This run uses the ASAP7 PDK with modified .lib files. The gates' delay, capacitance and power values were changed, so the results differ from those of the original ASAP7. The other PDK files (.lef, .gds, wire RC) are unchanged.

[config.mk]
export PLATFORM = asap7
export DESIGN_NAME = mem_port_arbiter
export DESIGN_NICKNAME = d
export VERILOG_FILES = /design/src/rtl/mem_arb_pkg.sv /design/src/rtl/mem_arb_age_counter.sv /design/src/rtl/mem_port_arbiter.sv
export SDC_FILE = /design/constraint.sdc
export NUM_CORES = 1
export LEC_CHECK = 0
export BUFFER_PORTS_ARGS = -buffer_cell BUFx2_ASAP7_75t_R
export CAP_MARGIN = 30
export CORE_MARGIN = 2
export CORE_UTILIZATION = 31
export CORNER = TC
export CTS_CLUSTER_DIAMETER = 15
export DETAILED_ROUTE_END_ITERATION = 12
export GPL_TIMING_DRIVEN = 0
export PLACE_DENSITY_LB_ADDON = 0.05
export SYNTH_ARGS = -nofsm -noshare
export SYNTH_HDL_FRONTEND = slang
export SYNTH_SLANG_ARGS = --single-unit
export TC_NLDM_LIB_FILES = /design/modified/asap7sc7p5t_AO_RVT_TT_nldm_211120.lib /design/modified/asap7sc7p5t_INVBUF_RVT_TT_nldm_220122.lib /design/modified/asap7sc7p5t_OA_RVT_TT_nldm_211120.lib /design/modified/asap7sc7p5t_SIMPLE_RVT_TT_nldm_211120.lib /design/modified/asap7sc7p5t_SEQ_RVT_TT_nldm_220123.lib
[constraint.sdc]
# times in ps, capacitances in fF
create_clock -name clock -period 290 [get_ports clock]
set_input_delay 14.5 -clock clock [delete_from_list [all_inputs] [get_ports clock]]
set_output_delay 14.5 -clock clock [all_outputs]
set_load 2 [all_outputs]
[src/rtl/mem_arb_pkg.sv]
// Shared types and default widths for the program/data memory port arbiter.
package mem_arb_pkg;

    localparam int ADDR_W_DEF   = 5;
    localparam int DATA_W_DEF   = 8;
    localparam int MAX_WAIT_DEF = 4;

    typedef enum logic [1:0] {
        OWN_NONE,
        OWN_CPU,
        OWN_HOST
    } owner_t;

    typedef enum logic {
        ST_ARB,
        ST_LOCKED
    } state_t;

endpackage

[src/rtl/mem_arb_age_counter.sv]
// Saturating age counter: counts denied cycles up to MAX; clear has priority over increment.
module mem_arb_age_counter #(
    parameter int MAX = 4
) (
    input  logic clock,
    input  logic reset_n,
    input  logic inc,
    input  logic clr,
    output logic sat
);

    localparam int W = $clog2(MAX + 1);

    logic [W-1:0] count_reg;
    logic [W-1:0] count_next;

    assign sat = (count_reg == W'(MAX));

    always_comb begin
        count_next = count_reg;
        if (clr) begin
            count_next = '0;
        end else if (inc && !sat) begin
            count_next = count_reg + 1'b1;
        end
    end

    always_ff @(posedge clock) begin
        if (!reset_n) begin
            count_reg <= '0;
        end else begin
            count_reg <= count_next;
        end
    end

endmodule

[src/rtl/mem_port_arbiter.sv]
// Single-port memory arbiter between the CPU controller and the host loader,
// with host starvation protection and a host-exclusive lock mode.
module mem_port_arbiter
    import mem_arb_pkg::*;
#(
    parameter int ADDR_W   = ADDR_W_DEF,
    parameter int DATA_W   = DATA_W_DEF,
    parameter int MAX_WAIT = MAX_WAIT_DEF
) (
    input  logic              clock,
    input  logic              reset_n,
    input  logic              cpu_req,
    input  logic              cpu_we,
    input  logic [ADDR_W-1:0] cpu_addr,
    input  logic [DATA_W-1:0] cpu_wdata,
    output logic              cpu_gnt,
    output logic              cpu_rvalid,
    output logic [DATA_W-1:0] cpu_rdata,
    input  logic              host_req,
    input  logic              host_we,
    input  logic [ADDR_W-1:0] host_addr,
    input  logic [DATA_W-1:0] host_wdata,
    input  logic              host_lock,
    output logic              host_gnt,
    output logic              host_rvalid,
    output logic [DATA_W-1:0] host_rdata,
    output logic              mem_en,
    output logic              mem_we,
    output logic [ADDR_W-1:0] mem_addr,
    output logic [DATA_W-1:0] mem_wdata,
    input  logic [DATA_W-1:0] mem_rdata,
    output logic              locked
);

    state_t state_reg, state_next;
    owner_t owner_reg, owner_next;
    logic   wait_sat;

    mem_arb_age_counter #(
        .MAX (MAX_WAIT)
    ) u_age (
        .clock   (clock),
        .reset_n (reset_n),
        .inc     (host_req && !host_gnt),
        .clr     (host_gnt || !host_req),
        .sat     (wait_sat)
    );

    // Grant priority: starved host, then CPU, then host; lock shuts the CPU out.
    always_comb begin
        cpu_gnt  = 1'b0;
        host_gnt = 1'b0;
        if (reset_n) begin
            if (state_reg == ST_LOCKED) begin
                host_gnt = host_req;
            end else if (host_req && wait_sat) begin
                host_gnt = 1'b1;
            end else if (cpu_req) begin
                cpu_gnt = 1'b1;
            end else begin
                host_gnt = host_req;
            end
        end
    end

    always_comb begin
        mem_en    = cpu_gnt | host_gnt;
        mem_we    = 1'b0;
        mem_addr  = '0;
        mem_wdata = '0;
        if (cpu_gnt) begin
            mem_we    = cpu_we;
            mem_addr  = cpu_addr;
            mem_wdata = cpu_wdata;
        end else if (host_gnt) begin
            mem_we    = host_we;
            mem_addr  = host_addr;
            mem_wdata = host_wdata;
        end
    end

    always_comb begin
        state_next = state_reg;
        case (state_reg)
            ST_ARB:    if (host_gnt && host_lock) state_next = ST_LOCKED;
            ST_LOCKED: if (!host_lock) state_next = ST_ARB;
            default:   state_next = ST_ARB;
        endcase
    end

    always_comb begin
        owner_next = OWN_NONE;
        if (cpu_gnt && !cpu_we) begin
            owner_next = OWN_CPU;
        end else if (host_gnt && !host_we) begin
            owner_next = OWN_HOST;
        end
    end

    always_ff @(posedge clock) begin
        if (!reset_n) begin
            state_reg <= ST_ARB;
            owner_reg <= OWN_NONE;
        end else begin
            state_reg <= state_next;
            owner_reg <= owner_next;
        end
    end

    // Return data is suppressed while reset is held so an in-flight read never surfaces.
    assign cpu_rvalid  = reset_n && (owner_reg == OWN_CPU);
    assign host_rvalid = reset_n && (owner_reg == OWN_HOST);
    assign cpu_rdata   = cpu_rvalid  ? mem_rdata : '0;
    assign host_rdata  = host_rvalid ? mem_rdata : '0;
    assign locked      = (state_reg == ST_LOCKED);

endmodule

[asap7_excerpts/config.mk]
# Excerpt of asap7/config.mk
# A value set with ?= is a default, which the design's own settings replace.
export DONT_USE_CELLS          = *x1p*_ASAP7* *xp*_ASAP7*
export DONT_USE_CELLS          += SDF* ICG*
export IO_PLACER_H             ?= M4
export IO_PLACER_V             ?= M5
export PLACE_DENSITY ?= 0.60
export MIN_ROUTING_LAYER       ?= M2
export MIN_CLK_ROUTING_LAYER   ?= M4
export MAX_ROUTING_LAYER       ?= M7
[asap7_excerpts/tech.lef]
# Excerpt of asap7/lef/asap7_tech_1x_201209.lef
LAYER M2
  TYPE ROUTING ;
  DIRECTION HORIZONTAL ;
  WIDTH 0.018 ;
  PITCH 0.045 0.036 ;
END M2
LAYER M3
  TYPE ROUTING ;
  DIRECTION VERTICAL ;
  PITCH 0.036 ;
  WIDTH 0.018 ;
END M3
LAYER M4
  TYPE ROUTING ;
  DIRECTION HORIZONTAL ;
  PITCH 0.048 ;
  WIDTH 0.024 ;
END M4
LAYER M5
  TYPE ROUTING ;
  DIRECTION VERTICAL ;
  PITCH 0.048 ;
  WIDTH 0.024 ;
END M5
LAYER M6
  TYPE ROUTING ;
  DIRECTION HORIZONTAL ;
  PITCH 0.064 ;
  WIDTH 0.032 ;
END M6
LAYER M7
  TYPE ROUTING ;
  DIRECTION VERTICAL ;
  PITCH 0.064 ;
  WIDTH 0.032 ;
  TYPE ROUTING ;
  DIRECTION VERTICAL ;
END M7
# Excerpt of asap7/lef/asap7sc7p5t_28_R_1x_220121a.lef
SITE asap7sc7p5t
  CLASS CORE ;
  SIZE 0.054 BY 0.270 ;
END asap7sc7p5t
[asap7_excerpts/setRC.tcl]
# Excerpt of asap7/setRC.tcl
# kohm/um and fF/um, for estimates until the routed wires are extracted.
set_layer_rc -layer M2 -resistance 4.62311E-02 -capacitance 1.84542E-01
set_layer_rc -layer M3 -resistance 3.63251E-02 -capacitance 1.53955E-01
set_layer_rc -layer M4 -resistance 2.03083E-02 -capacitance 1.89434E-01
set_layer_rc -layer M5 -resistance 1.93005E-02 -capacitance 1.71593E-01
set_layer_rc -layer M6 -resistance 1.18619E-02 -capacitance 1.76146E-01
set_layer_rc -layer M7 -resistance 1.25311E-02 -capacitance 1.47030E-01
set_wire_rc -signal -resistance 3.23151E-02 -capacitance 1.73323E-01
set_wire_rc -clock -resistance 5.13971E-02 -capacitance 1.44549E-01
[asap7_excerpts/modified/cells.lib]
/* Modified .lib (not the original ASAP7 values) */
/* Excerpt of the modified library that the flow read. Cells: for some kinds of gate, the type with
   the most instances after synthesis of the first run. It also covers part of the worst setup path
   after layout of the first run. Delay tables are given for some arcs of that path, cut to the rows
   and columns near its slews and loads. Where several tables fit an arc's edges, the slowest sets
   its delay; tables that set no delay on this path are left out. Further tables are examples, with
   their first few index points only. All files have the units and conditions of the first. Other
   cells, attributes and tables are omitted. */
/* /design/modified/asap7sc7p5t_AO_RVT_TT_nldm_211120.lib (modified) */
library (asap7sc7p5t_AO_RVT_TT_nldm_211120) {
  delay_model : table_lookup;
  capacitive_load_unit (1,ff);
  leakage_power_unit : "1pW";
  time_unit : "1ps";
  voltage_unit : "1V";
  input_threshold_pct_fall : 50;
  input_threshold_pct_rise : 50;
  nom_voltage : 0.7;
  output_threshold_pct_fall : 50;
  output_threshold_pct_rise : 50;
  slew_lower_threshold_pct_fall : 10;
  slew_lower_threshold_pct_rise : 10;
  slew_upper_threshold_pct_fall : 90;
  slew_upper_threshold_pct_rise : 90;
  lu_table_template (delay_template_7x7_x1) {
    variable_1 : input_net_transition;
    variable_2 : total_output_net_capacitance;
  }
  power_lut_template (power_template_7x7_x1) {
    variable_1 : input_transition_time;
    variable_2 : total_output_net_capacitance;
  }
  cell (AO32x2_ASAP7_75t_R) {
    area : 0.13122;
    leakage_power () {
      value : 138.933;
    }
    pin (Y) {
      direction : output;
      function : "(A1 * A2 * A3) + (B1 * B2)";
      max_capacitance : 92.16;
      timing () {
        related_pin : "B2";
        timing_sense : positive_unate;
        timing_type : combinational;
        when : "(A1 * A2 * !A3 * B1)";
        cell_fall (delay_template_7x7_x1) {
          index_1 ("10, 20");
          index_2 ("1.44, 2.88, 5.76");
          values ( \
            "49.6599, 55.0729, 63.6989", \
            "53.7094, 59.1073, 67.7279" \
          );
        }
      }
      internal_power () {
        related_pin : "B2";
        when : "(!A1 * !A2 * !A3 * B1)";
        rise_power (power_template_7x7_x1) {
          index_1 ("5, 10, 20");
          index_2 ("1.44, 2.88, 5.76");
          values ( \
            "0.120882, 0.12484, 0.130822", \
            "0.119056, 0.123205, 0.128785", \
            "0.117042, 0.12073, 0.126014" \
          );
        }
      }
    }
    pin (A1) {
      direction : input;
      capacitance : 0.691423;
    }
    pin (A2) {
      direction : input;
      capacitance : 0.566652;
    }
    pin (A3) {
      direction : input;
      capacitance : 0.631033;
    }
    pin (B1) {
      direction : input;
      capacitance : 0.604471;
    }
    pin (B2) {
      direction : input;
      capacitance : 0.545828;
    }
  }
}
/* /design/modified/asap7sc7p5t_INVBUF_RVT_TT_nldm_220122.lib (modified) */
library (asap7sc7p5t_INVBUF_RVT_TT_nldm_211120) {
  lu_table_template (delay_template_7x7_x1) {
    variable_1 : input_net_transition;
    variable_2 : total_output_net_capacitance;
  }
  cell (BUFx2_ASAP7_75t_R) {
    area : 0.0729;
    leakage_power () {
      value : 120.055;
    }
    pin (Y) {
      direction : output;
      function : "A";
      max_capacitance : 92.16;
    }
    pin (A) {
      direction : input;
      capacitance : 0.774705;
    }
  }
  cell (BUFx6f_ASAP7_75t_R) {
    area : 0.1458;
    pin (Y) {
      direction : output;
      function : "A";
      max_capacitance : 184.32;
      timing () {
        related_pin : "A";
        timing_sense : positive_unate;
        timing_type : combinational;
        cell_fall (delay_template_7x7_x1) {
          index_1 ("10, 20, 40");
          index_2 ("2.88, 5.76, 11.52");
          values ( \
            "19.985, 22.5279, 26.7851", \
            "24.0243, 26.5312, 30.7888", \
            "30.8193, 33.4506, 37.8561" \
          );
        }
      }
    }
    pin (A) {
      direction : input;
      capacitance : 1.74416;
    }
  }
  cell (INVx1_ASAP7_75t_R) {
    area : 0.04374;
    leakage_power () {
      value : 30.6953;
    }
    pin (Y) {
      direction : output;
      function : "!A";
      max_capacitance : 46.08;
      timing () {
        related_pin : "A";
        timing_sense : negative_unate;
        timing_type : combinational;
        cell_rise (delay_template_7x7_x1) {
          index_1 ("5, 10, 20");
          index_2 ("0.72, 1.44, 2.88");
          values ( \
            "8.01229, 11.4158, 18.0676", \
            "10.0913, 13.4744, 20.083", \
            "13.4481, 17.7116, 24.5509" \
          );
        }
      }
    }
    pin (A) {
      direction : input;
      capacitance : 0.737714;
    }
  }
}
/* /design/modified/asap7sc7p5t_OA_RVT_TT_nldm_211120.lib (modified) */
library (asap7sc7p5t_OA_RVT_TT_nldm_211120) {
  lu_table_template (delay_template_7x7_x1) {
    variable_1 : input_net_transition;
    variable_2 : total_output_net_capacitance;
  }
  cell (OA31x2_ASAP7_75t_R) {
    area : 0.2187;
    leakage_power () {
      value : 164.365;
    }
    pin (Y) {
      direction : output;
      function : "(A1 * B1) + (A2 * B1) + (A3 * B1)";
      max_capacitance : 92.16;
      timing () {
        related_pin : "B1";
        timing_sense : positive_unate;
        timing_type : combinational;
        when : "(A1 * !A2 * !A3)";
        cell_fall (delay_template_7x7_x1) {
          index_1 ("10, 20, 40");
          index_2 ("1.44, 2.88, 5.76");
          values ( \
            "32.6519, 37.4537, 44.9114", \
            "37.044, 41.8291, 49.2915", \
            "45.616, 50.4044, 57.8558" \
          );
        }
      }
    }
    pin (A1) {
      direction : input;
      capacitance : 1.08456;
    }
    pin (A2) {
      direction : input;
      capacitance : 1.09017;
    }
    pin (A3) {
      direction : input;
      capacitance : 1.30828;
    }
    pin (B1) {
      direction : input;
      capacitance : 0.617214;
    }
  }
}
/* /design/modified/asap7sc7p5t_SIMPLE_RVT_TT_nldm_211120.lib (modified) */
library (asap7sc7p5t_SIMPLE_RVT_TT_nldm_211120) {
  lu_table_template (delay_template_7x7_x1) {
    variable_1 : input_net_transition;
    variable_2 : total_output_net_capacitance;
  }
  power_lut_template (power_template_7x7_x1) {
    variable_1 : input_transition_time;
    variable_2 : total_output_net_capacitance;
  }
  cell (AND2x2_ASAP7_75t_R) {
    area : 0.08748;
    leakage_power () {
      value : 85.378;
    }
    pin (Y) {
      direction : output;
      function : "(A * B)";
      max_capacitance : 92.16;
      internal_power () {
        related_pin : "B";
        rise_power (power_template_7x7_x1) {
          index_1 ("5, 10");
          index_2 ("1.44, 2.88, 5.76");
          values ( \
            "0.19786, 0.206817, 0.215989", \
            "0.194038, 0.202897, 0.21228" \
          );
        }
      }
    }
    pin (A) {
      direction : input;
      capacitance : 0.657323;
    }
    pin (B) {
      direction : input;
      capacitance : 0.715798;
    }
  }
  cell (AND3x2_ASAP7_75t_R) {
    area : 0.10206;
    pin (Y) {
      direction : output;
      function : "(A * B * C)";
      max_capacitance : 92.16;
      timing () {
        related_pin : "C";
        timing_sense : positive_unate;
        timing_type : combinational;
        cell_fall (delay_template_7x7_x1) {
          index_1 ("40, 80");
          index_2 ("1.44, 2.88, 5.76");
          values ( \
            "47.6818, 52.5404, 60.9356", \
            "61.8007, 67.0637, 75.6884" \
          );
        }
      }
    }
    pin (A) {
      direction : input;
      capacitance : 0.803023;
    }
    pin (B) {
      direction : input;
      capacitance : 0.749095;
    }
    pin (C) {
      direction : input;
      capacitance : 0.794395;
    }
  }
  cell (NAND2x1_ASAP7_75t_R) {
    area : 0.08748;
    leakage_power () {
      value : 44.7054;
    }
    pin (Y) {
      direction : output;
      function : "(!A) + (!B)";
      max_capacitance : 46.08;
      timing () {
        related_pin : "A";
        timing_sense : negative_unate;
        timing_type : combinational;
        cell_rise (delay_template_7x7_x1) {
          index_1 ("5, 10");
          index_2 ("0.72, 1.44");
          values ( \
            "14.7355, 18.9446", \
            "17.1713, 21.5187" \
          );
        }
      }
    }
    pin (A) {
      direction : input;
      capacitance : 1.13871;
    }
    pin (B) {
      direction : input;
      capacitance : 1.13888;
    }
  }
  cell (NOR2x1_ASAP7_75t_R) {
    area : 0.08748;
    leakage_power () {
      value : 67.2915;
    }
    pin (Y) {
      direction : output;
      function : "(!A * !B)";
      max_capacitance : 46.08;
      timing () {
        related_pin : "A";
        timing_sense : negative_unate;
        timing_type : combinational;
        cell_rise (delay_template_7x7_x1) {
          index_1 ("5, 10, 20");
          index_2 ("0.72, 1.44");
          values ( \
            "15.7635, 20.5287", \
            "18.3173, 23.1201", \
            "22.372, 27.7164" \
          );
        }
      }
    }
    pin (A) {
      direction : input;
      capacitance : 1.2517;
    }
    pin (B) {
      direction : input;
      capacitance : 1.27147;
    }
  }
  cell (OR2x4_ASAP7_75t_R) {
    area : 0.11664;
    leakage_power () {
      value : 142.616;
    }
    pin (Y) {
      direction : output;
      function : "(A) + (B)";
      max_capacitance : 184.32;
      timing () {
        related_pin : "A";
        timing_sense : positive_unate;
        timing_type : combinational;
        cell_rise (delay_template_7x7_x1) {
          index_1 ("5, 10");
          index_2 ("2.88, 5.76, 11.52");
          values ( \
            "26.6198, 30.7129, 37.6864", \
            "28.4232, 32.5408, 39.5062" \
          );
        }
      }
    }
    pin (A) {
      direction : input;
      capacitance : 0.692428;
    }
    pin (B) {
      direction : input;
      capacitance : 0.712336;
    }
  }
  cell (XNOR2x2_ASAP7_75t_R) {
    area : 0.16038;
    leakage_power () {
      value : 167.941;
    }
    pin (Y) {
      direction : output;
      function : "(A * B) + (!A * !B)";
      max_capacitance : 92.16;
      timing () {
        related_pin : "A";
        timing_sense : positive_unate;
        timing_type : combinational;
        when : "B";
        cell_rise (delay_template_7x7_x1) {
          index_1 ("5, 10");
          index_2 ("1.44, 2.88, 5.76");
          values ( \
            "42.0069, 49.0962, 61.2707", \
            "44.2217, 51.3101, 63.487" \
          );
        }
      }
    }
    pin (A) {
      direction : input;
      capacitance : 0.962928;
    }
    pin (B) {
      direction : input;
      capacitance : 0.930945;
    }
  }
}
/* /design/modified/asap7sc7p5t_SEQ_RVT_TT_nldm_220123.lib (modified) */
library (asap7sc7p5t_SEQ_RVT_TT_nldm_220123) {
  lu_table_template (delay_template_7x7) {
    variable_1 : input_net_transition;
    variable_2 : total_output_net_capacitance;
  }
  power_lut_template (passive_power_template_7x1) {
    variable_1 : input_transition_time;
  }
  cell (DFFHQNx1_ASAP7_75t_R) {
    area : 0.2916;
    leakage_power () {
      value : 158.519;
    }
    pin (QN) {
      direction : output;
      function : "IQN";
      max_capacitance : 46.08;
      timing () {
        related_pin : "CLK";
        timing_sense : non_unate;
        timing_type : rising_edge;
        cell_fall (delay_template_7x7) {
          index_1 ("5, 10, 20");
          index_2 ("0.72, 1.44, 2.88");
          values ( \
            "63.1011, 70.3744, 81.9334", \
            "65.5181, 72.7894, 84.3495", \
            "70.0653, 77.3388, 88.8965" \
          );
        }
      }
    }
    pin (CLK) {
      direction : input;
      capacitance : 0.716851;
      internal_power () {
        when : "(!D * !QN)";
        fall_power (passive_power_template_7x1) {
          index_1 ("5, 10, 20");
          values ( \
            "0.355779, 0.353651, 0.349994" \
          );
        }
      }
    }
    pin (D) {
      direction : input;
      capacitance : 0.843821;
    }
    ff (IQN,IQNN) {
      clocked_on : "CLK";
      next_state : "!D";
    }
  }
}
Results with the modified .lib:
# Word level (Yosys, flattened, before mapping)
# Index checks and enable logic that the tools add are counted.
# word_totals
register_bits	6
input_bits	41
output_inout_bits	36
wordCells	48
# classes
n_addsub	1
n_eq_ne	3
muxes	21
n_bitwise	3
n_reduce_logical	16
# ops
cell	count
$mux 8	4
$mux 1	13
$mux 5	2
$logic_and 1x1->1	8
$logic_not 1->1	5
$reduce_or 2->1	2
$add 3x1->3 const B	1
$eq 3x3->1 const B	1
$eq 2x1->1 const B	1
$eq 2x2->1 const B	1
$mux 2	1
$not 1->1	2
$pmux 1 s2	1
$logic_or 1x1->1	1
$or 1x1->1	1

# Depth between registers and ports, before layout
# Gate-level depths: netlist of the first run.
# depth
depth_word	8
depth_mapped	4
ltp_nobuf	3

# Hierarchy
# From an unflattened synthesis of the first run, not the netlist that was laid out.
# unflattened
hier_cells	78
hier_area_um2	8.529
# modules_own_cells
mod	n_inst	cells_each	area_per_inst_um2
mem_port_arbiter	1	59	6.109
mem_arb_age_counter	1	19	2.420

# Worst setup path before layout of the first run
# No wires, ideal clock.
# synth_timing
path_kind	register to output
start	register u_age.count_reg[0]
end	output port mem_addr[0]
arrival_ps	285.2
t_required_ps	275.5
path_slack_ps	-9.7
path_stages_with_launch	5
path_buffers	1
cell_sequence	DFFHQNx1 > NAND2x1 > OAI21x1 > BUFx3 > AO32x2
# synth_between
elab_chain_cells	7
word_cells_on_any_way	10
classes_between	1 x eq/ne; 8 x mux; 1 x reduce/logical
# synth_lines
element	line_no	text
start, declared	mem_arb_age_counter.sv:14	logic [W-1:0] count_reg;
start signal, assigned	mem_arb_age_counter.sv:32	count_reg <= count_next;
$eq 3x3->1 *	mem_arb_age_counter.sv:17	assign sat = (count_reg == W'(MAX));
$logic_and 1x1->1 *	mem_port_arbiter.sv:56	end else if (host_req && wait_sat) begin
$mux 1	mem_port_arbiter.sv:56	
$mux 1	mem_port_arbiter.sv:54	if (state_reg == ST_LOCKED) begin
$mux 1	mem_port_arbiter.sv:53	if (reset_n) begin
$mux 5	mem_port_arbiter.sv:75	end else if (host_gnt) begin
$mux 5 *	mem_port_arbiter.sv:71	if (cpu_gnt) begin
end, declared	mem_port_arbiter.sv:29	output logic [ADDR_W-1:0] mem_addr,
# Mark *: on every way between the ends. The rest lies on a longest branch, timed or not.

# Worst setup path after layout of the first run
# layout_timing
start	register state_reg, in the netlist locked
end	output port mem_addr[0]
# layout_between
elab_chain_cells	4
word_cells_on_any_way	6
classes_between	6 x mux
# layout_lines
element	line_no	text
start, declared	mem_port_arbiter.sv:35	state_t state_reg, state_next;
start signal, assigned	mem_port_arbiter.sv:105	state_reg <= state_next;
$mux 1	mem_port_arbiter.sv:54	
$mux 1	mem_port_arbiter.sv:53	
$mux 5	mem_port_arbiter.sv:75	
$mux 5 *	mem_port_arbiter.sv:71	
# Marked as above.

# The excerpt's cells in the synthesized netlist of the first run
# synth_cell_usage
cell_type	count	total_area_um2
AND2x2	20	1.750
AO32x2	8	1.050
INVx1	8	0.350
DFFHQNx1	6	1.750
BUFx2	4	0.292
NAND2x1	2	0.175
NOR2x1	2	0.175
OA31x2	1	0.219
XNOR2x2	1	0.160
BUFx6f	1	0.146
OR2x4	1	0.117
AND3x2	1	0.102
other types (6)	17	1.822
all cells	72	8.106

# Worst setup path after layout of the first run, arc by arc
# Extracted parasitics: loads include the wires, and delays are computed at the effective capacitance, not at the whole load.
# layout_launch
path_kind	register to output
launch_clk_at_ps	44.9
# layout_arcs
cell_type	pins	edges	input_wire_delay_ps	in_slew_ps	load_cap_fF	cell_delay_ps	out_arrival_ps
DFFHQNx1	CLK -> QN	rise -> fall	0.0	17.4	2.70	86.2	131.0
AND3x2	C -> Y	fall -> fall	0.3	47.5	1.51	50.5	181.8
OA31x2	B1 -> Y	fall -> fall	0.1	16.6	4.10	43.2	225.1
BUFx6f	A -> Y	fall -> fall	0.5	27.1	7.04	29.6	255.2
AO32x2	B2 -> Y	fall -> fall	0.9	15.7	1.24	51.2	307.2
BUFx3	A -> Y	fall -> fall	0.2	18.3	2.26	25.5	332.9
# layout_capture
arrival_ps	333.1
t_required_ps	275.5
path_slack_ps	-57.6

Results with the modified .lib:
==> reports/metrics.cfg, run 1 <==
[worst_setup_path]
slowest_delay_ps=86
cp_data_arrival_time_ps=333
cp-end-kind=output port
crit_path_start_kind=register
crit_chain=AND3x2 -> OA31x2 -> BUFx6f -> AO32x2 -> BUFx3
worst-setup-path-type=reg2out
critPathSlowestCell=DFFHQNx1
rr_startpoint=locked$_SDFF_PN0_
cp_max_fo=10
reg2regPathDepth=5
crit_path_start=locked$_SDFF_PN0_
crit_required_ps=276

[place]
gp_congestion=0.546
pre_cts_ws_ps=-44.4
port_buffers=76
dpl_cell_area_um2=14.8
dp_cells=184
post-dp-hpwl_um=328

[die]
die_x_um=9.11
initial_utilization=0.332
fp.coreArea_um2=24.4
ios=77
die_h_um=9.11
dieArea_um2=83.0
rows=18

[power_and_ir_drop]
p_leak_uw=0.0190
peakVddDrop_mv=2.50
p_total_uw=80.7
p_per_area_nw_per_um2=4360

[clocking]
root_buffer=BUFx2
htreeDepth=1
cts_num_sinks=6
numCtsBuffers=3
clk_pin_slew_ps=17
clk_latency_ps=46
ctsLongestPathBuffers=2
cts_tree=done

[synthesis]
syn_area_um2=8.11
synth-seq-cells=6
synthSimpleGateAreaFrac=0.351
synth_compound_area_frac=0.286
syn-num-nets=113
synth_xor_area_frac=0.0396
syn_area_per_cell_um2=0.113
synth_comb_area_leader=simple AND/OR/NAND/NOR gates
synth-seq-area-share=0.216
yosysUniqueCellTypes=18
synthAdderAreaFrac=0
synth_top_area_cell=AND2x2
synth_top_cell_area_share=0.216
ys_warn_count=1
syn_inst=72
synth_area_leaders=AND2x2 22%, DFFHQNx1 22%, AO32x2 13%, AO32x1 10%, AND3x1 6.5%

[sta]
hold_viol=0
rsz0062_at_grt=true
fmax_mhz=2880
setup_viol=32
setup_tns_ps=-1026
worst_slew_pin_slew_ps=77.0
final.setup_skew_ps=2.94
period_needed_ps=348
finalMaxSlewViolations=0
timing.final.ws_setup_ps=-57.6
timing.final.crit_share=1.20
slew_headroom=0.759

[routing]
drcViolationCount=0
wire_per_inst_um=2.06
num_vias=1111
wl_um=408
wl_m3_um=149
viasPerCell=5.61
dr.pass1.iters=2
drt_iter0_drc=19
ant_nets=0
wl_m2_um=132
dr_wl_m4_um=87
top_layer=M5

[final_layout]
area_growth_pct=129
final_common_cell=BUFx2
instances_no_fill=198
regArea_um2=1.78
largest_reg_flops=3
layout_common_cells=51 x BUFx2, 26 x BUFx3, 19 x BUFx6f
multi_input_area_um2=6.59
nNetsFinal=205
n_antenna_cell=0
n_fill_cell=119
design_area_um2=18.5
layout-drive-gt1-share=0.821

[global_route]
grt_pass1_wl_um=612
track_usage=0.0606
grt_pass1_vias=1191
grt_overflow=0
grt_max_degree=11

[outcome]
failed_checks=setup timing
run_status=complete, but fails checks

[min_path]
holdPathStages=2
hold_start=host_lock
min_path_type=in2reg

[run]
cap_violations=0

[critical path, delay by kind of cell (launching register included)]
kind,cells,cell delay (ps)
AO/OA/AOI/OAI,2,94
buffers and inverters,2,55
flip-flops,1,86
AND/OR/NAND/NOR,1,51
[cell families after synthesis]
kind of cell,count (synthesis)
AO/OA/AOI/OAI,18
flip-flops,6
buffers and inverters,14
AND/OR/NAND/NOR,32
XOR/XNOR,2
[cells in the mapped netlist, drive strengths merged]
cell,number
NAND2,2
NOR2,2
DFFHQN,6
AO32,15
BUF,6
OA211,1
XOR2,1
OA31,1
AND3,7
XNOR2,1
OR2,1
OAI21,1
AND2,20
INV,8
[routing by layer]
metal / up-vias / global-route usage
M1: 439 / -
M2: 533 / 0.0988
M3: 106 / 0.103
M4: 33 / 0.0683
M5: 0 / 0.0338
M6: 0 / 0
M7: - / 0
[power by group]
group          switching (uW)  internal, uW  leakage, uW
Clock                    12.2          8.66     0.000180
Sequential              0.696          15.7     0.000990
Combinational            21.3          22.1       0.0178
Total                    34.2          46.5       0.0190
[timing repair]
item                                    CTS  global route
gates cloned                              3             0
endpoints found under the setup margin   34            33
setup buffers                             6             1
endpoints found under the hold margin     1             0
hold buffers                              1             0
gates resized for setup                  73             0
pin swaps                                20             1
[area by class of cell]
type	instances	area share
clock buffer	3	0.0118
sequential	6	0.0960
tap	36	0.0566
buffer	6	0.0299
inverter	8	0.0189
multi-input combinational	52	0.356
timing repair buffer	87	0.431
[worst paths after layout]
check                            endpoint  slack (ps)
setup / recovery              mem_addr[0]         -58
hold / removal          locked$_SDFF_PN0_           3
setup reg to reg  owner_reg[0]$_SDFF_PN0_           5
hold reg to reg         locked$_SDFF_PN0_         125
[stage by stage]
step           hold WS [ps]   util
2_1_floorplan          29.8      -
3_3_place_gp           52.6  0.605
3_5_place_dp           52.4  0.605
4_1_cts                2.69  0.756
5_1_grt                2.01  0.759
6_report               3.47  0.759
Note: power is estimated with default switching activity, not from simulation.
==> inputs of run 2 (changes only) <==
BUFFER_PORTS_ARGS = not set   (was -buffer_cell BUFx2_ASAP7_75t_R)
CORE_MARGIN = 1   (was 2)
CORE_UTILIZATION = 50   (was 31)
DONT_BUFFER_PORTS = 1   (was not set)
Results with the modified .lib:
==> run 2 against run 1 <==
Against the previous run: the run still ends with setup timing unresolved; first-iteration DRC count is 16% higher; clock power hardly changed; via count is 22% lower; total power is 22% lower; flip-flop and latch count stayed put; worst setup slack better by 17 ps; largest power group unchanged.
==> reports/metrics.cfg, run 2 (same netlist as run 1, synthesis figures left out) <==
[worst_setup_path]
crit_required_ps=276
cp_max_fo=5
crit_path_start_kind=register
cp_data_arrival_time_ps=316
worst-setup-path-type=reg2out
cp-end-kind=output port

[routing]
drcViolationCount=0
wl_um=289
dr.pass1.iters=3
ant_nets=0
num_vias=868
wire_per_inst_um=2.37
viasPerCell=7.11
drt_iter0_drc=22

[outcome]
failed_checks=setup timing
run_status=complete, but fails checks

[die]
dieArea_um2=36.3
rows=14
die_h_um=6.03
ios=77
fp.coreArea_um2=15.1
initial_utilization=0.537
die_x_um=6.03

[power_and_ir_drop]
p_per_area_nw_per_um2=5330
p_leak_uw=0.00920
p_total_uw=63.2
peakVddDrop_mv=1.40

[sta]
setup_viol=26
finalMaxSlewViolations=0
fmax_mhz=3020
final.setup_skew_ps=2.38
rsz0062_at_grt=true
period_needed_ps=331
hold_viol=0
worst_slew_pin_slew_ps=73.2
timing.final.crit_share=1.14
timing.final.ws_setup_ps=-40.9
slew_headroom=0.771
worst_hold_slack_ps=9.60

[final_layout]
final_common_cell=AND2x4
area_growth_pct=46.4
largest_reg_flops=3
nNetsFinal=137
layout_common_cells=18 x AND2x4, 16 x BUFx3, 11 x BUFx2
n_fill_cell=78
n_antenna_cell=0
layout-drive-gt1-share=0.681

[clocking]
clk_latency_ps=45
clk_pin_slew_ps=18
htreeDepth=1
numCtsBuffers=3
cts_num_sinks=6
cts_tree=done
root_buffer=BUFx2
ctsLongestPathBuffers=2

[global_route]
track_usage=0.0850
grt_overflow=0
grt_pass1_vias=902
grt_max_degree=11
grt_pass1_wl_um=372

[place]
gp_congestion=0.517
port_buffers=0
post-dp-hpwl_um=196

[run]
cap_violations=0

[min_path]
min_path_type=in2reg

==> run 2: cell types whose count changed in the layout (fill, tap and decap cells not counted) <==
cell      delta
DFFHQNx1     +1
BUFx3       -10
BUFx6f      -18
DFFHQNx2     -1
BUFx2       -40
==> run 2: through the flow <==
step	setup slack, ps	TNS (ps)	std cells	util	area, um^2
after global placement	-21.4	-195	100	0.595	8.98
after floorplan	-2.04	-16.3	72	-	8.16
final	-40.9	-586	122	0.786	11.9
after CTS	-39.8	-495	116	0.697	10.5
after detailed placement	-24.6	-231	100	0.595	8.98
after global routing	-47.1	-786	122	0.786	11.9
==> run 2: critical path: stages, from the launching register on <==
cell and delay, ps:
DFFHQNx1 87, AND3x2 57, OA31x2 50, BUFx3 32
AO32x2 44
==> run 2: layout make-up <==
cell class / count / area, um^2 / area share
Buffer: 6 / 0.554 / 0.0467
Clock buffer: 3 / 0.219 / 0.0184
Inverter: 8 / 0.350 / 0.0295
Multi-Input combinational cell: 52 / 6.59 / 0.555
Sequential cell: 6 / 1.76 / 0.149
Tap cell: 28 / 0.816 / 0.0688
Timing Repair Buffer: 19 / 1.57 / 0.133
==> run 2: final timing paths <==
check / startpoint / slack [ps] / endpoint / cells after the start
worst min-delay path: cpu_we / 10 / owner_reg[0]$_SDFF_PN0_ / 3
worst max-delay path: locked$_SDFF_PN0_ / -41 / mem_wdata[3] / 4
worst max register to register: locked$_SDFF_PN0_ / -3 / owner_reg[0]$_SDFF_PN0_ / 5
worst min register to register: u_age.count_reg[0]$_SDFFE_PP0P_ / 149 / u_age.count_reg[0]$_SDFFE_PP0P_ / 3
==> run 2: routing by layer <==
layer | track usage | wire, um
M2 | 0.123 | 68
M3 | 0.137 | 123
M4 | 0.0740 | 51
M5 | 0.0982 | 45
M6 | 0 | 0
M7 | 0 | 0
==> run 2: timing repair <==
action                                  CTS  global route
hold buffers                              6             0
gates cloned                              1             3
setup buffers                             6             3
pin swaps                                 5            12
resized for setup                         8            17
hold endpoints to repair                  3             0
endpoints found under the setup margin   34            32
==> run 2: report_power, final <==
part	switching, uW	internal (uW)	leakage [uW]
Combinational	14.4	11.5	0.00806
Sequential	0.679	15.7	0.000954
Clock	12.2	8.66	0.000180
Total	27.3	35.9	0.00920
==> inputs of run 3 (changes only) <==
--- a/constraint.sdc
+++ b/constraint.sdc
@@ -4,2 +4,2 @@
 set_output_delay 14.5 -clock clock [all_outputs]
-set_load 2 [all_outputs]
+set_load 1 [all_outputs]
Results with the modified .lib:
==> run 3 against run 2 <==
Against the previous run: the flow finishes with violations (hold timing, setup timing); worst hold slack got worse by 10 ps; worst setup slack worse by 1.4 ps; global-route usage down 0.078 points; largest power group unchanged.
==> reports/metrics.cfg, run 3 (same netlist as run 1, synthesis figures left out) <==
[outcome]
run_status=complete, but fails checks
failed_checks=hold timing, setup timing

[worst_setup_path]
rr_startpoint=locked$_SDFF_PN0_
worst-setup-path-type=reg2out
timing.rr.end=owner_reg[0]$_SDFF_PN0_
crit_chain=AND3x2 -> OA31x2 -> BUFx6f -> AO32x2
cp-end-kind=output port
crit_required_ps=276
reg2regPathDepth=4
critPathSlowestCell=DFFHQNx1
path_buf_inv=1
crit_path_start_kind=register
cp_data_arrival_time_ps=318
slowest_delay_ps=89
cp_top_family=flip-flops
cp_max_fo=10
reg2reg_setup_slack_ps=11

[clocking]
htreeDepth=1
root_buffer=BUFx2
clk_pin_slew_ps=18
numCtsBuffers=3
cts_num_sinks=6
cts_tree=done
ctsLongestPathBuffers=2
clk_latency_ps=45

[sta]
final.setup_skew_ps=2.45
slew_headroom=0.770
rsz0062_at_grt=true
finalMaxSlewViolations=0
period_needed_ps=332
timing.final.crit_share=1.15
setup_viol=16
fmax_mhz=3010
worst_hold_slack_ps=-0.382
worst_slew_pin_slew_ps=73.6
hold_viol=1
timing.final.ws_setup_ps=-42.3

[run]
cap_violations=0

[die]
dieArea_um2=36.3
fp.coreArea_um2=15.1
rows=14
initial_utilization=0.537
ios=77
die_h_um=6.03
die_x_um=6.03

[place]
port_buffers=0
gp_congestion=0.529
dpl_cell_area_um2=8.98
post-dp-hpwl_um=195

[power_and_ir_drop]
cellInternalPower_uw=34.4
swShare=0.409
p_leak_uw=0.00739
switchingPower_uw=23.8
power_frac_clock=0.354
peakVddDrop_mv=1.52
seqPwrFrac=0.283
combPwrFrac=0.364
p_per_area_nw_per_um2=5530

[min_path]
holdPathStages=2
min_path_type=in2reg
hold_start=host_lock
hold_end=locked$_SDFF_PN0_

[global_route]
grt_overflow=0
grt_pass1_vias=869
track_usage=0.0842
grt_pass1_wl_um=367
grt_max_degree=11

[final_layout]
final_common_cell=AND2x2
design_area_um2=10.5
n_antenna_cell=0
area_growth_pct=29.9
largest_reg_flops=3
nNetsFinal=132
layout-drive-gt1-share=0.674
layout_common_cells=18 x AND2x2, 12 x BUFx3, 10 x BUFx2

[routing]
drt_iter0_drc=16
ant_nets=0
num_vias=836
drcViolationCount=0
wire_per_inst_um=2.19
dr.pass1.iters=2
wl_um=256
wl_m2_um=59
viasPerCell=7.15
wl_m3_um=105
dr_wl_m4_um=46
top_layer=M5

[run 3: metal layers]
layer | GRT usage | up-vias
M5 | 0.0957 | 0
M6 | 0 | 0
M4 | 0.0656 | 49
M7 | 0 | -
M1 | - | 293
M3 | 0.148 | 114
M2 | 0.116 | 380
[run 3: worst max path at each step]
stage / end / cells past startpoint / start
after CTS: mem_wdata[0] / 4 / locked$_SDFF_PN0_
after floorplan: mem_addr[0] / 4 / u_age.count_reg[0]$_SDFFE_PP0P_
after detailed placement: mem_wdata[0] / 4 / u_age.count_reg[0]$_SDFFE_PP0P_
after global routing: mem_wdata[5] / 4 / locked$_SDFF_PN0_
after global placement: mem_wdata[1] / 4 / u_age.count_reg[0]$_SDFFE_PP0P_
final: mem_addr[0] / 4 / locked$_SDFF_PN0_
[run 3: final cells by class]
class | count | area, um^2
buffer | 6 | 0.554
clock buffer | 3 | 0.219
fill | 97 | 4.58
inverter | 8 | 0.350
multi-input combinational | 52 | 5.66
sequential | 6 | 1.78
tap | 28 | 0.816
timing repair buffer | 14 | 1.15
[run 3: per-stage QoR]
| stage | total power [uW] | setup slack, ps | utilization | setup TNS [ps] | cells |
|---|---|---|---|---|---|
| final | 58.2 | -42.3 | 0.697 | -543 | 117 |
| after global routing | 60.5 | -50.6 | 0.697 | -678 | 117 |
| after CTS | 57.6 | -40.4 | 0.689 | -512 | 116 |
| after detailed placement | 33.4 | -18.7 | 0.595 | -173 | 100 |
| after global placement | 33.3 | -17.7 | 0.595 | -162 | 100 |
| after floorplan | 31.8 | 1.69 | - | 0 | 72 |
[run 3: timing repair]
action / in CTS / in global routing
pin swaps: 4 / 2
setup buffers: 7 / 1
setup endpoints to repair: 18 / 33
endpoints found under the hold margin: 3 / 1
hold buffers: 5 / 1
cloned: 1 / 0
resized for setup: 5 / 2
[run 3: power groups by stage]
stage	combinational (uW)	sequential (uW)	clock, uW
final	21.2	16.5	20.6
after global routing	22.1	16.5	22.0
after CTS	20.7	16.4	20.5
after detailed placement	16.3	17.1	0
after global placement	16.2	17.1	0
after floorplan	14.8	17.0	0
